### config.mk
export PLATFORM = ihp-sg13g2
export DESIGN_NAME = load_store_unit_flat
export DESIGN_NICKNAME = d
export VERILOG_FILES = /design/src/rtl/load_store_unit_if.sv /design/src/rtl/load_store_unit.sv /design/src/flat_wrapper.sv
export SDC_FILE = /design/constraint.sdc
export NUM_CORES = 1
export LEC_CHECK = 0
export BUFFER_PORTS_ARGS = -buffer_cell sg13g2_buf_2
export CORE_ASPECT_RATIO = 1.2
export CORE_MARGIN = 20
export CORE_UTILIZATION = 56
export CTS_CLUSTER_DIAMETER = 40
export CTS_CLUSTER_SIZE = 5
export DETAILED_ROUTE_END_ITERATION = 10
export PLACE_DENSITY = 0.95
export SLEW_MARGIN = 20
export SYNTH_ARGS = -nofsm -noshare
export SYNTH_HDL_FRONTEND = slang
export SYNTH_SLANG_ARGS = --single-unit
### constraint.sdc
create_clock -name clk -period 2.6 [get_ports clk]
set_input_delay 0.13 -clock clk [delete_from_list [all_inputs] [get_ports clk]]
set_output_delay 0.13 -clock clk [all_outputs]
set_load 0.01 [all_outputs]
### src/rtl/load_store_unit_if.sv
// load_store_unit_if: memory bus between the load/store unit (master) and a memory responder (slave).
interface load_store_unit_if;
    logic        bus_req;
    logic        bus_we;
    logic [31:0] bus_addr;
    logic [3:0]  bus_be;
    logic [31:0] bus_wdata;
    logic        bus_gnt;
    logic        bus_rvalid;
    logic [31:0] bus_rdata;
    modport master (
        output bus_req, bus_we, bus_addr, bus_be, bus_wdata,
        input  bus_gnt, bus_rvalid, bus_rdata
    );
    modport slave (
        input  bus_req, bus_we, bus_addr, bus_be, bus_wdata,
        output bus_gnt, bus_rvalid, bus_rdata
    );
endinterface

### src/rtl/load_store_unit.sv
// load_store_unit: single-outstanding load/store sequencer with alignment checks, lane steering and bus timeout.
module load_store_unit #(
    parameter int unsigned TIMEOUT = 255
) (
    input  logic              clk,
    input  logic              rst_n,
    input  logic              is_load,
    input  logic              mem_write,
    input  logic [2:0]        load_type,
    input  logic              load_unsigned,
    input  logic [2:0]        store_type,
    input  logic [31:0]       addr,
    input  logic [31:0]       wdata,
    output logic              stall,
    output logic [31:0]       rdata,
    output logic              rdata_valid,
    output logic              misalign,
    output logic              bus_err,
    load_store_unit_if.master bus
);
    typedef enum logic [1:0] {IDLE, REQ, WAIT_R, DONE} state_e;
    state_e      state_q, state_d;
    logic [7:0]  cnt_q, cnt_d;
    logic        is_ld_q, is_ld_d, uns_q, uns_d;
    logic [1:0]  sz_q, sz_d, lane_q, lane_d;
    logic        bus_req_q, bus_req_d, bus_we_q, bus_we_d;
    logic [31:0] bus_addr_q, bus_addr_d, bus_wdata_q, bus_wdata_d, rdata_q, rdata_d;
    logic [3:0]  bus_be_q, bus_be_d;
    logic        rdata_valid_q, rdata_valid_d, misalign_q, misalign_d, bus_err_q, bus_err_d;
    logic [1:0]  sz;
    logic        req_in, legal, aligned, accept, expired;
    logic [7:0]  rbyte;
    logic [15:0] rhalf;
    logic [31:0] rext;
    assign req_in  = is_load | mem_write;
    // funct3[1:0] encodes the access size for both loads and stores; bit 2 only marks LBU/LHU
    assign sz      = is_load ? load_type[1:0] : store_type[1:0];
    assign legal   = is_load ? (load_type[1:0] != 2'b11 && load_type[2:1] != 2'b11)
                             : (!store_type[2] && store_type[1:0] != 2'b11);
    assign aligned = sz == 2'b00 || (sz == 2'b01 && !addr[0]) || (sz == 2'b10 && addr[1:0] == 2'b00);
    assign accept  = state_q == IDLE && req_in && legal && aligned;
    assign expired = cnt_q == 8'(TIMEOUT - 1);
    assign rbyte   = 8'(bus.bus_rdata >> {lane_q, 3'b000});
    assign rhalf   = 16'(bus.bus_rdata >> {lane_q[1], 4'b0000});
    assign rext    = sz_q == 2'b00 ? {{24{!uns_q && rbyte[7]}}, rbyte}
                   : sz_q == 2'b01 ? {{16{!uns_q && rhalf[15]}}, rhalf} : bus.bus_rdata;
    always_comb begin
        state_d       = state_q;
        cnt_d         = cnt_q;
        is_ld_d       = is_ld_q;
        uns_d         = uns_q;
        sz_d          = sz_q;
        lane_d        = lane_q;
        bus_req_d     = bus_req_q;
        bus_we_d      = bus_we_q;
        bus_addr_d    = bus_addr_q;
        bus_be_d      = bus_be_q;
        bus_wdata_d   = bus_wdata_q;
        rdata_d       = rdata_q;
        rdata_valid_d = 1'b0;
        misalign_d    = 1'b0;
        bus_err_d     = 1'b0;
        case (state_q)
            IDLE: begin
                if (accept) begin
                    state_d     = REQ;
                    cnt_d       = 8'd0;
                    is_ld_d     = is_load;
                    uns_d       = load_unsigned;
                    sz_d        = sz;
                    lane_d      = addr[1:0];
                    bus_req_d   = 1'b1;
                    bus_we_d    = !is_load;
                    bus_addr_d  = {addr[31:2], 2'b00};
                    bus_be_d    = sz == 2'b00 ? 4'b0001 << addr[1:0]
                                : sz == 2'b01 ? 4'b0011 << {addr[1], 1'b0} : 4'b1111;
                    bus_wdata_d = sz == 2'b00 ? {4{wdata[7:0]}} : sz == 2'b01 ? {2{wdata[15:0]}} : wdata;
                end else if (req_in) begin
                    misalign_d = 1'b1;
                end
            end
            REQ: begin
                // a grant arriving in the timeout cycle still completes the access
                if (bus.bus_gnt) begin
                    bus_req_d = 1'b0;
                    cnt_d     = 8'd0;
                    state_d   = is_ld_q ? WAIT_R : DONE;
                end else if (expired) begin
                    bus_req_d = 1'b0;
                    rdata_d   = 32'd0;
                    bus_err_d = 1'b1;
                    state_d   = IDLE;
                end else begin
                    cnt_d = cnt_q + 8'd1;
                end
            end
            WAIT_R: begin
                if (bus.bus_rvalid) begin
                    rdata_d       = rext;
                    rdata_valid_d = 1'b1;
                    state_d       = DONE;
                end else if (expired) begin
                    rdata_d   = 32'd0;
                    bus_err_d = 1'b1;
                    state_d   = IDLE;
                end else begin
                    cnt_d = cnt_q + 8'd1;
                end
            end
            default: state_d = IDLE;
        endcase
    end
    always_ff @(posedge clk or negedge rst_n) begin
        if (!rst_n) begin
            state_q       <= IDLE;
            cnt_q         <= 8'd0;
            is_ld_q       <= 1'b0;
            uns_q         <= 1'b0;
            sz_q          <= 2'b00;
            lane_q        <= 2'b00;
            bus_req_q     <= 1'b0;
            bus_we_q      <= 1'b0;
            bus_addr_q    <= 32'd0;
            bus_be_q      <= 4'd0;
            bus_wdata_q   <= 32'd0;
            rdata_q       <= 32'd0;
            rdata_valid_q <= 1'b0;
            misalign_q    <= 1'b0;
            bus_err_q     <= 1'b0;
        end else begin
            state_q       <= state_d;
            cnt_q         <= cnt_d;
            is_ld_q       <= is_ld_d;
            uns_q         <= uns_d;
            sz_q          <= sz_d;
            lane_q        <= lane_d;
            bus_req_q     <= bus_req_d;
            bus_we_q      <= bus_we_d;
            bus_addr_q    <= bus_addr_d;
            bus_be_q      <= bus_be_d;
            bus_wdata_q   <= bus_wdata_d;
            rdata_q       <= rdata_d;
            rdata_valid_q <= rdata_valid_d;
            misalign_q    <= misalign_d;
            bus_err_q     <= bus_err_d;
        end
    end
    // the accept-cycle term is combinational, so it is gated to stay low while reset is held
    assign stall         = rst_n && (state_q == REQ || state_q == WAIT_R || accept);
    assign rdata         = rdata_q;
    assign rdata_valid   = rdata_valid_q;
    assign misalign      = misalign_q;
    assign bus_err       = bus_err_q;
    assign bus.bus_req   = bus_req_q;
    assign bus.bus_we    = bus_we_q;
    assign bus.bus_addr  = bus_addr_q;
    assign bus.bus_be    = bus_be_q;
    assign bus.bus_wdata = bus_wdata_q;
endmodule

### src/flat_wrapper.sv
// flat-port wrapper written by rule: the top's interface ports become plain ports
module load_store_unit_flat 
#(
    parameter int unsigned TIMEOUT = 255
)
  (clk, rst_n, is_load, mem_write, load_type, load_unsigned, store_type, addr, wdata, stall, rdata, rdata_valid, misalign, bus_err, bus_bus_req, bus_bus_we, bus_bus_addr, bus_bus_be, bus_bus_wdata, bus_bus_gnt, bus_bus_rvalid, bus_bus_rdata);
  load_store_unit_if bus_i ();
  input  logic clk;
  input  logic rst_n;
  input  logic is_load;
  input  logic mem_write;
  input  logic [2:0] load_type;
  input  logic load_unsigned;
  input  logic [2:0] store_type;
  input  logic [31:0] addr;
  input  logic [31:0] wdata;
  output logic stall;
  output logic [31:0] rdata;
  output logic rdata_valid;
  output logic misalign;
  output logic bus_err;
  output wire logic [$bits(bus_i.bus_req)-1:0] bus_bus_req;
  output wire logic [$bits(bus_i.bus_we)-1:0] bus_bus_we;
  output wire logic [$bits(bus_i.bus_addr)-1:0] bus_bus_addr;
  output wire logic [$bits(bus_i.bus_be)-1:0] bus_bus_be;
  output wire logic [$bits(bus_i.bus_wdata)-1:0] bus_bus_wdata;
  input wire logic [$bits(bus_i.bus_gnt)-1:0] bus_bus_gnt;
  input wire logic [$bits(bus_i.bus_rvalid)-1:0] bus_bus_rvalid;
  input wire logic [$bits(bus_i.bus_rdata)-1:0] bus_bus_rdata;
  assign bus_bus_req = bus_i.bus_req;
  assign bus_bus_we = bus_i.bus_we;
  assign bus_bus_addr = bus_i.bus_addr;
  assign bus_bus_be = bus_i.bus_be;
  assign bus_bus_wdata = bus_i.bus_wdata;
  assign bus_i.bus_gnt = bus_bus_gnt;
  assign bus_i.bus_rvalid = bus_bus_rvalid;
  assign bus_i.bus_rdata = bus_bus_rdata;
  load_store_unit #(.TIMEOUT(TIMEOUT)) u_core (.clk(clk), .rst_n(rst_n), .is_load(is_load), .mem_write(mem_write), .load_type(load_type), .load_unsigned(load_unsigned), .store_type(store_type), .addr(addr), .wdata(wdata), .stall(stall), .rdata(rdata), .rdata_valid(rdata_valid), .misalign(misalign), .bus_err(bus_err), .bus(bus_i));
endmodule
Yosys cells after proc, flatten, opt, wreduce, memory -nomap -nowiden

Cells that the tools add are included.
Widths: inputs -> output; s select.

Input port bits: 109
Flip-flop bits (word level): 119
Logic and storage cells: 99
Output and inout port bits: 106

Add/sub/neg operators: 1
Equal/unequal tests: 13
Multiplexer cells: 36
Reductions and logical operators: 29
Bitwise logic cells: 1
Shift-type cells: 4

Operators with widths:

| operator            | count |
|---|---|
| $mux 32             | 7 |
| $pmux 32 s2         | 1 |
| $mux 8              | 4 |
| $shr 32x5->16       | 1 |
| $shr 32x5->8        | 1 |
| $pmux 8 s3          | 1 |
| $mux 1              | 13 |
| $logic_and 1x1->1   | 10 |
| $mux 2              | 5 |
| $ne 2x2->1 const B  | 5 |
| $add 8x1->8 const B | 1 |
| $eq 8x8->1 const B  | 1 |
| $logic_not 2->1     | 4 |
| $mux 4              | 2 |
| $eq 2x1->1 const B  | 3 |
| $pmux 2 s3          | 1 |
| $reduce_and 3->1    | 2 |
| $eq 2x2->1 const B  | 2 |
| $logic_not 1->1     | 4 |
| $logic_or 1x1->1    | 4 |
| $pmux 1 s2          | 2 |
| $reduce_and 2->1    | 2 |
| $reduce_bool 2->1   | 2 |
| $shl 1x2->4 const A | 1 |
| 5 further kinds     | 5 |

Logic depth before layout (Yosys ltp)

Depth in word-level cells: 8
Gate-level depth with buffers: 8

Worst setup path before layout

No wires, ideal clock.

Kind: reg2reg
From: register u_core.sz_q[1]
To: register u_core.rdata_q[4], in the netlist u_core.rdata[4]
Path slack: 1,532 ps
Path buffers: 3
Data required time: 2,482 ps
Arrival: 950 ps
Stages on the path, launching flop included: 9
Setup time: 118 ps
Cells stage by stage: dfrbpq_1 -> buf_2 -> nand3b_1 -> buf_2 -> buf_4 -> mux2_1 -> mux2_1 -> a22oi_1 -> inv_1

Cells in the longest elaborated chain, start to end: 5

Ends and longest elaborated chain:

| what                   | line                   | RTL |
|---|---|---|
| from (decl)            | load_store_unit.sv:25  | `logic [1:0] sz_q, sz_d, lane_q, lane_d;` |
| from (signal assigned) | load_store_unit.sv:135 | `sz_q <= sz_d;` |
| $eq 2x1->1             | load_store_unit.sv:46  | `: sz_q == 2'b01 ? {{16{!uns_q && rhalf[15]}}, rhalf} : bus.bus_rdata;` |
| $mux 32                | load_store_unit.sv:46  |  |
| $mux 32 *              | load_store_unit.sv:45  | `assign rext = sz_q == 2'b00 ? {{24{!uns_q && rbyte[7]}}, rbyte}` |
| $mux 32 *              | load_store_unit.sv:98  | `if (bus.bus_rvalid) begin` |
| $pmux 32 s2 *          | load_store_unit.sv:63  | `case (state_q)` |
| to (signal assigned)   | load_store_unit.sv:142 | `rdata_q <= rdata_d;` |
| to (decl)              | load_store_unit.sv:27  | `logic [31:0] bus_addr_q, bus_addr_d, bus_wdata_q, bus_wdata_d, rdata_q, rdata_d;` |

Every way passes the cells marked *; elsewhere a longest branch is shown, timed or not.
A chain may end at the register's enable or synchronous reset.

Worst setup path after layout

From: register u_core.state_q[0]
To: register u_core.rdata_q[17], in the netlist u_core.rdata[17]

Cells in the longest elaborated chain, start to end: 3

Ends and longest elaborated chain:

| what                                                             | line                   | RTL |
|---|---|---|
| from (decl)                                                      | load_store_unit.sv:22  | `state_e state_q, state_d;` |
| from (signal assigned)                                           | load_store_unit.sv:131 | `state_q <= state_d;` |
| $eq 2x1->1 / $eq 2x2->1 (equally long branches)                  | load_store_unit.sv:63  |  |
| $ne 2x2->1 (no line) / $reduce_bool 2->1 (equally long branches) | n/a                    |  |
| $reduce_and 2->1 (no line)                                       | n/a                    |  |

Several ways; a longest one is shown, not always the timed one.

==> metrics.md <==
| Metric | Value |
|---|---|
| Largest net degree at the start of global routing | `17` |
| Wire length on Metal2 | `16,200 µm` |
| Max-fanout violation count | `1` |
| CTS root buf | `buf_8` |
| Worst EP arrival | `1.88 ns` |
| Most frequent CP cell | `buf_1` |
| Layout cell share with drive strength beyond 1 | `32.1%` |
| Detailed Place HPWL | `20,300 µm` |
| CP endpoint kind | `flip-flop` |
| Initial antenna violation count | `0` |
| Routed wire length per instance | `38.2 µm` |
| Multi-input logic area | `4270 µm²` |
| Ys flop type | `dfrbpq_1` |
| CP max stage cell | `buf_1` |
| Highest clock rate | `606 MHz` |
| Slew Limit Fails | `0` |
| Worst slew margin | `80.9%` |
| Clk slew on worst S/H paths | `0.03 ns` |
| I/O Buffers | `212` |
| Design area | `15,000 µm²` |
| Min cycle time layout | `1.65 ns` |
| Worst Setup Path Type | `flip-flop to flip-flop` |
| Most frequent cell after synthesis | `mux2_1` |
| Synth Instances | `495` |
| Die width | `167 µm` |
| Failing checks | `max-fanout violations` |
| WL Metal3 | `12,500 µm` |
| Status | `finished with violations` |
| Die ar. | `32,100 µm²` |
| Internal power | `6.66 mW` |
| CP Launch Type | `flip-flop` |
| Final nets | `935` |
| Leakage | `406 nW` |
| DRC viols | `0` |
| Post-route ant nets | `0` |
| Die height | `192 µm` |
| Area grow syn2layout | `38.0%` |
| Worst-skew pair later-pin latency | `0.37 ns` |
| Sequential share of the synthesized area | `53.8%` |
| Gate power share | `25.7%` |
| Sequential power share | `45.1%` |
| Num Clock Sinks | `119` |
| First-pass GRT wire length | `45,700 µm` |
| Worst EP required | `2.83 ns` |
| Post-CTS setup buffer count | `0` |
| Global Route Usage Sum | `13.1%` |
| Synth top cells by count | `mux2_1 (130), dfrbpq_1 (119), nand2_1 (54), nand3_1 (27), inv_1 (20)` |
| Core Area | `18,700 µm²` |
| Setup-failing EPs final | `0` |
| WL final | `31,800 µm` |
| Vias in the first global route | `5,460` |
| Initial Util | `58.0%` |
| CTS H-tree depth | `5` |
| Worst min path class | `primary input to flip-flop` |
| Least-Margin Pin Slew | `0.479 ns` |
| Worst-path fanout max | `8` |
| TritonCTS clock tree | `built` |
| Number of tapcells | `0` |
| Layout Skew | `0.0248 ns` |
| Number of core rows | `39` |
| CTS Buf Count | `49` |
| Max incr delay on CP | `0.20 ns` |
| Via/cell ratio | `6.74` |
| Metal4 Routed Length | `3050 µm` |
| Final RePlAce weighted congestion | `0.628` |
| Switching Fraction | `25.0%` |
| VDD IR-drop max | `0.00730 V` |
| Sw Pwr | `2.22 mW` |
| Setup TNS | `0 ns` |
| Max clock buf depth | `3` |
| Register Area | `5830 µm²` |
| Reg-to-reg slack, setup | `0.95 ns` |
| DR pass1 iterations | `4` |
| Max_cap viols | `0` |
| Synth top area share | `53.8%` |
| Yosys cell types | `31` |
| Final period utilization | `63.4%` |
| Clk pwr share | `29.2%` |
| Fill count | `576` |
| Fin. Hold Viols | `0` |
| IO Pins | `215` |
| Synth Warn # | `1` |
| Synth top area cells | `dfrbpq_1 (54%), mux2_1 (22%), nand2_1 (3.6%)` |
| Vias | `5,618` |
| Area after DPL | `12,500 µm²` |
| Unrepaired setup endpoints after global routing | `false` |
| Syn avg cell area | `21.9 µm²` |
| Cell Chain, Critical Path | `buf_1 -> nand2b_1 -> o21ai_1 -> a21oi_2 -> buf_1 -> buf_1 -> buf_1 -> nand2_1 -> nand3_1` |
| Power density of the placed cells | `594 nW/µm²` |
| Synth Register Bits | `119` |
| Netlist Area Pre-Place | `10,800 µm²` |
| Diodes inserted | `0` |
| Largest area contributor in the netlist | `dfrbpq_1` |
| Top Metal Used | `Metal5` |
| GRT overflow | `0` |
| Initial DRC Count | `480` |
final timing paths:
check	from	end	cells past startpoint
worst max-delay path	u_core.state_q[0]	u_core.rdata[17]	9
worst min-delay path	bus_bus_rdata[24]	u_core.rdata[24]	3
worst max register to register	u_core.state_q[0]	u_core.rdata[17]	9
worst min register to register	u_core.rdata[7]	u_core.rdata[7]	2
max in group asynchronous	rst_n	u_core.bus.bus_addr[4]	5
min in group asynchronous	rst_n	u_core.bus.bus_be[2]	2
worst max-delay path: cells and delay by family (launching register included):
| kind | cells | cell delay (ns) |
|---|---|---|
| simple gates | 3 | 0.28 |
| buf+inv | 4 | 0.73 |
| compound gates | 2 | 0.31 |
| flops | 1 | 0.18 |
layer usage:
| layer | up-vias | global-route usage [%] |
|---|---|---|
| Metal5 | - | 0 |
| Metal4 | 8 | 2.31 |
| Metal3 | 387 | 17.4 |
| Metal2 | 2717 | 35.2 |
| Metal1 | 2506 | - |
cells by family after synthesis:
group                  share of synthesized area (%)
AO/OA/AOI/OAI                                   4.97
other                                         0.0670
buffers and inverters                           6.70
flip-flops                                      53.8
AND/OR/NAND/NOR                                 10.2
multiplexers                                    24.2
cell usage in the layout (no fill, tap or decap), drive strengths merged, types with 2 or more instances in the layout:
| master | count |
|---|---|
| mux4 | 7 |
| a21o | 8 |
| a21oi | 10 |
| nor3 | 7 |
| a221oi | 2 |
| dlygate4sd3 | 55 |
| tielo | 2 |
| nand2 | 55 |
| nor2 | 15 |
| nand2b | 10 |
| mux2 | 130 |
| nand3 | 27 |
| and3 | 3 |
| nor2b | 5 |
| a22oi | 14 |
| inv | 29 |
| and2 | 2 |
| o21ai | 17 |
| dfrbpq | 119 |
| nand3b | 3 |
| buf | 309 |
sequential cells by signal (all words and copies together) (netlist names), 2 cells and up:
name                  flops
u_core.lane_q             2
u_core.bus.bus_wdata     32
u_core.state_q            2
u_core.bus.bus_be         4
u_core.bus.bus_addr      30
u_core.cnt_q              8
u_core.rdata             32
u_core.sz_q               2
metrics by stage:
stage / power [mW] / utilization [%] / instances / setup slack, ns / hold slack, ns
after global placement: 5.99 / 66.9 / 720 / 1.09 / 0.286
after global routing: 9.17 / 80.0 / 833 / 0.743 / 0.0253
after floorplan: 5.21 / - / 496 / 1.53 / 0.227
after CTS: 8.74 / 79.9 / 832 / 0.990 / 0.000953
final: 8.88 / 80.0 / 833 / 0.951 / 0.0108
after detailed placement: 6.10 / 66.9 / 720 / 0.976 / 0.302
power groups by stage:
stage / clock network, mW / registers [mW] / logic, mW
after floorplan: 0 / 4.01 / 1.19
after global placement: 0 / 3.94 / 2.05
after detailed placement: 0 / 3.97 / 2.13
after CTS: 2.56 / 3.97 / 2.21
after global routing: 2.68 / 4.07 / 2.42
final: 2.59 / 4.01 / 2.28
repair_timing:
action / in CTS / in global routing
resized for setup: 0 / 0
hold buffers: 54 / 1
endpoints found under the hold margin: 55 / 1
final cells by class:
class	count	share of cell area, %
multi-input combinational	319	28.6
timing repair buffer	315	21.2
tie	2	0.0971
inverter	20	0.728
clock buffer	49	10.1
sequential	119	39.0
clock inverter	9	0.328
(Power assumes the default switching activity.)
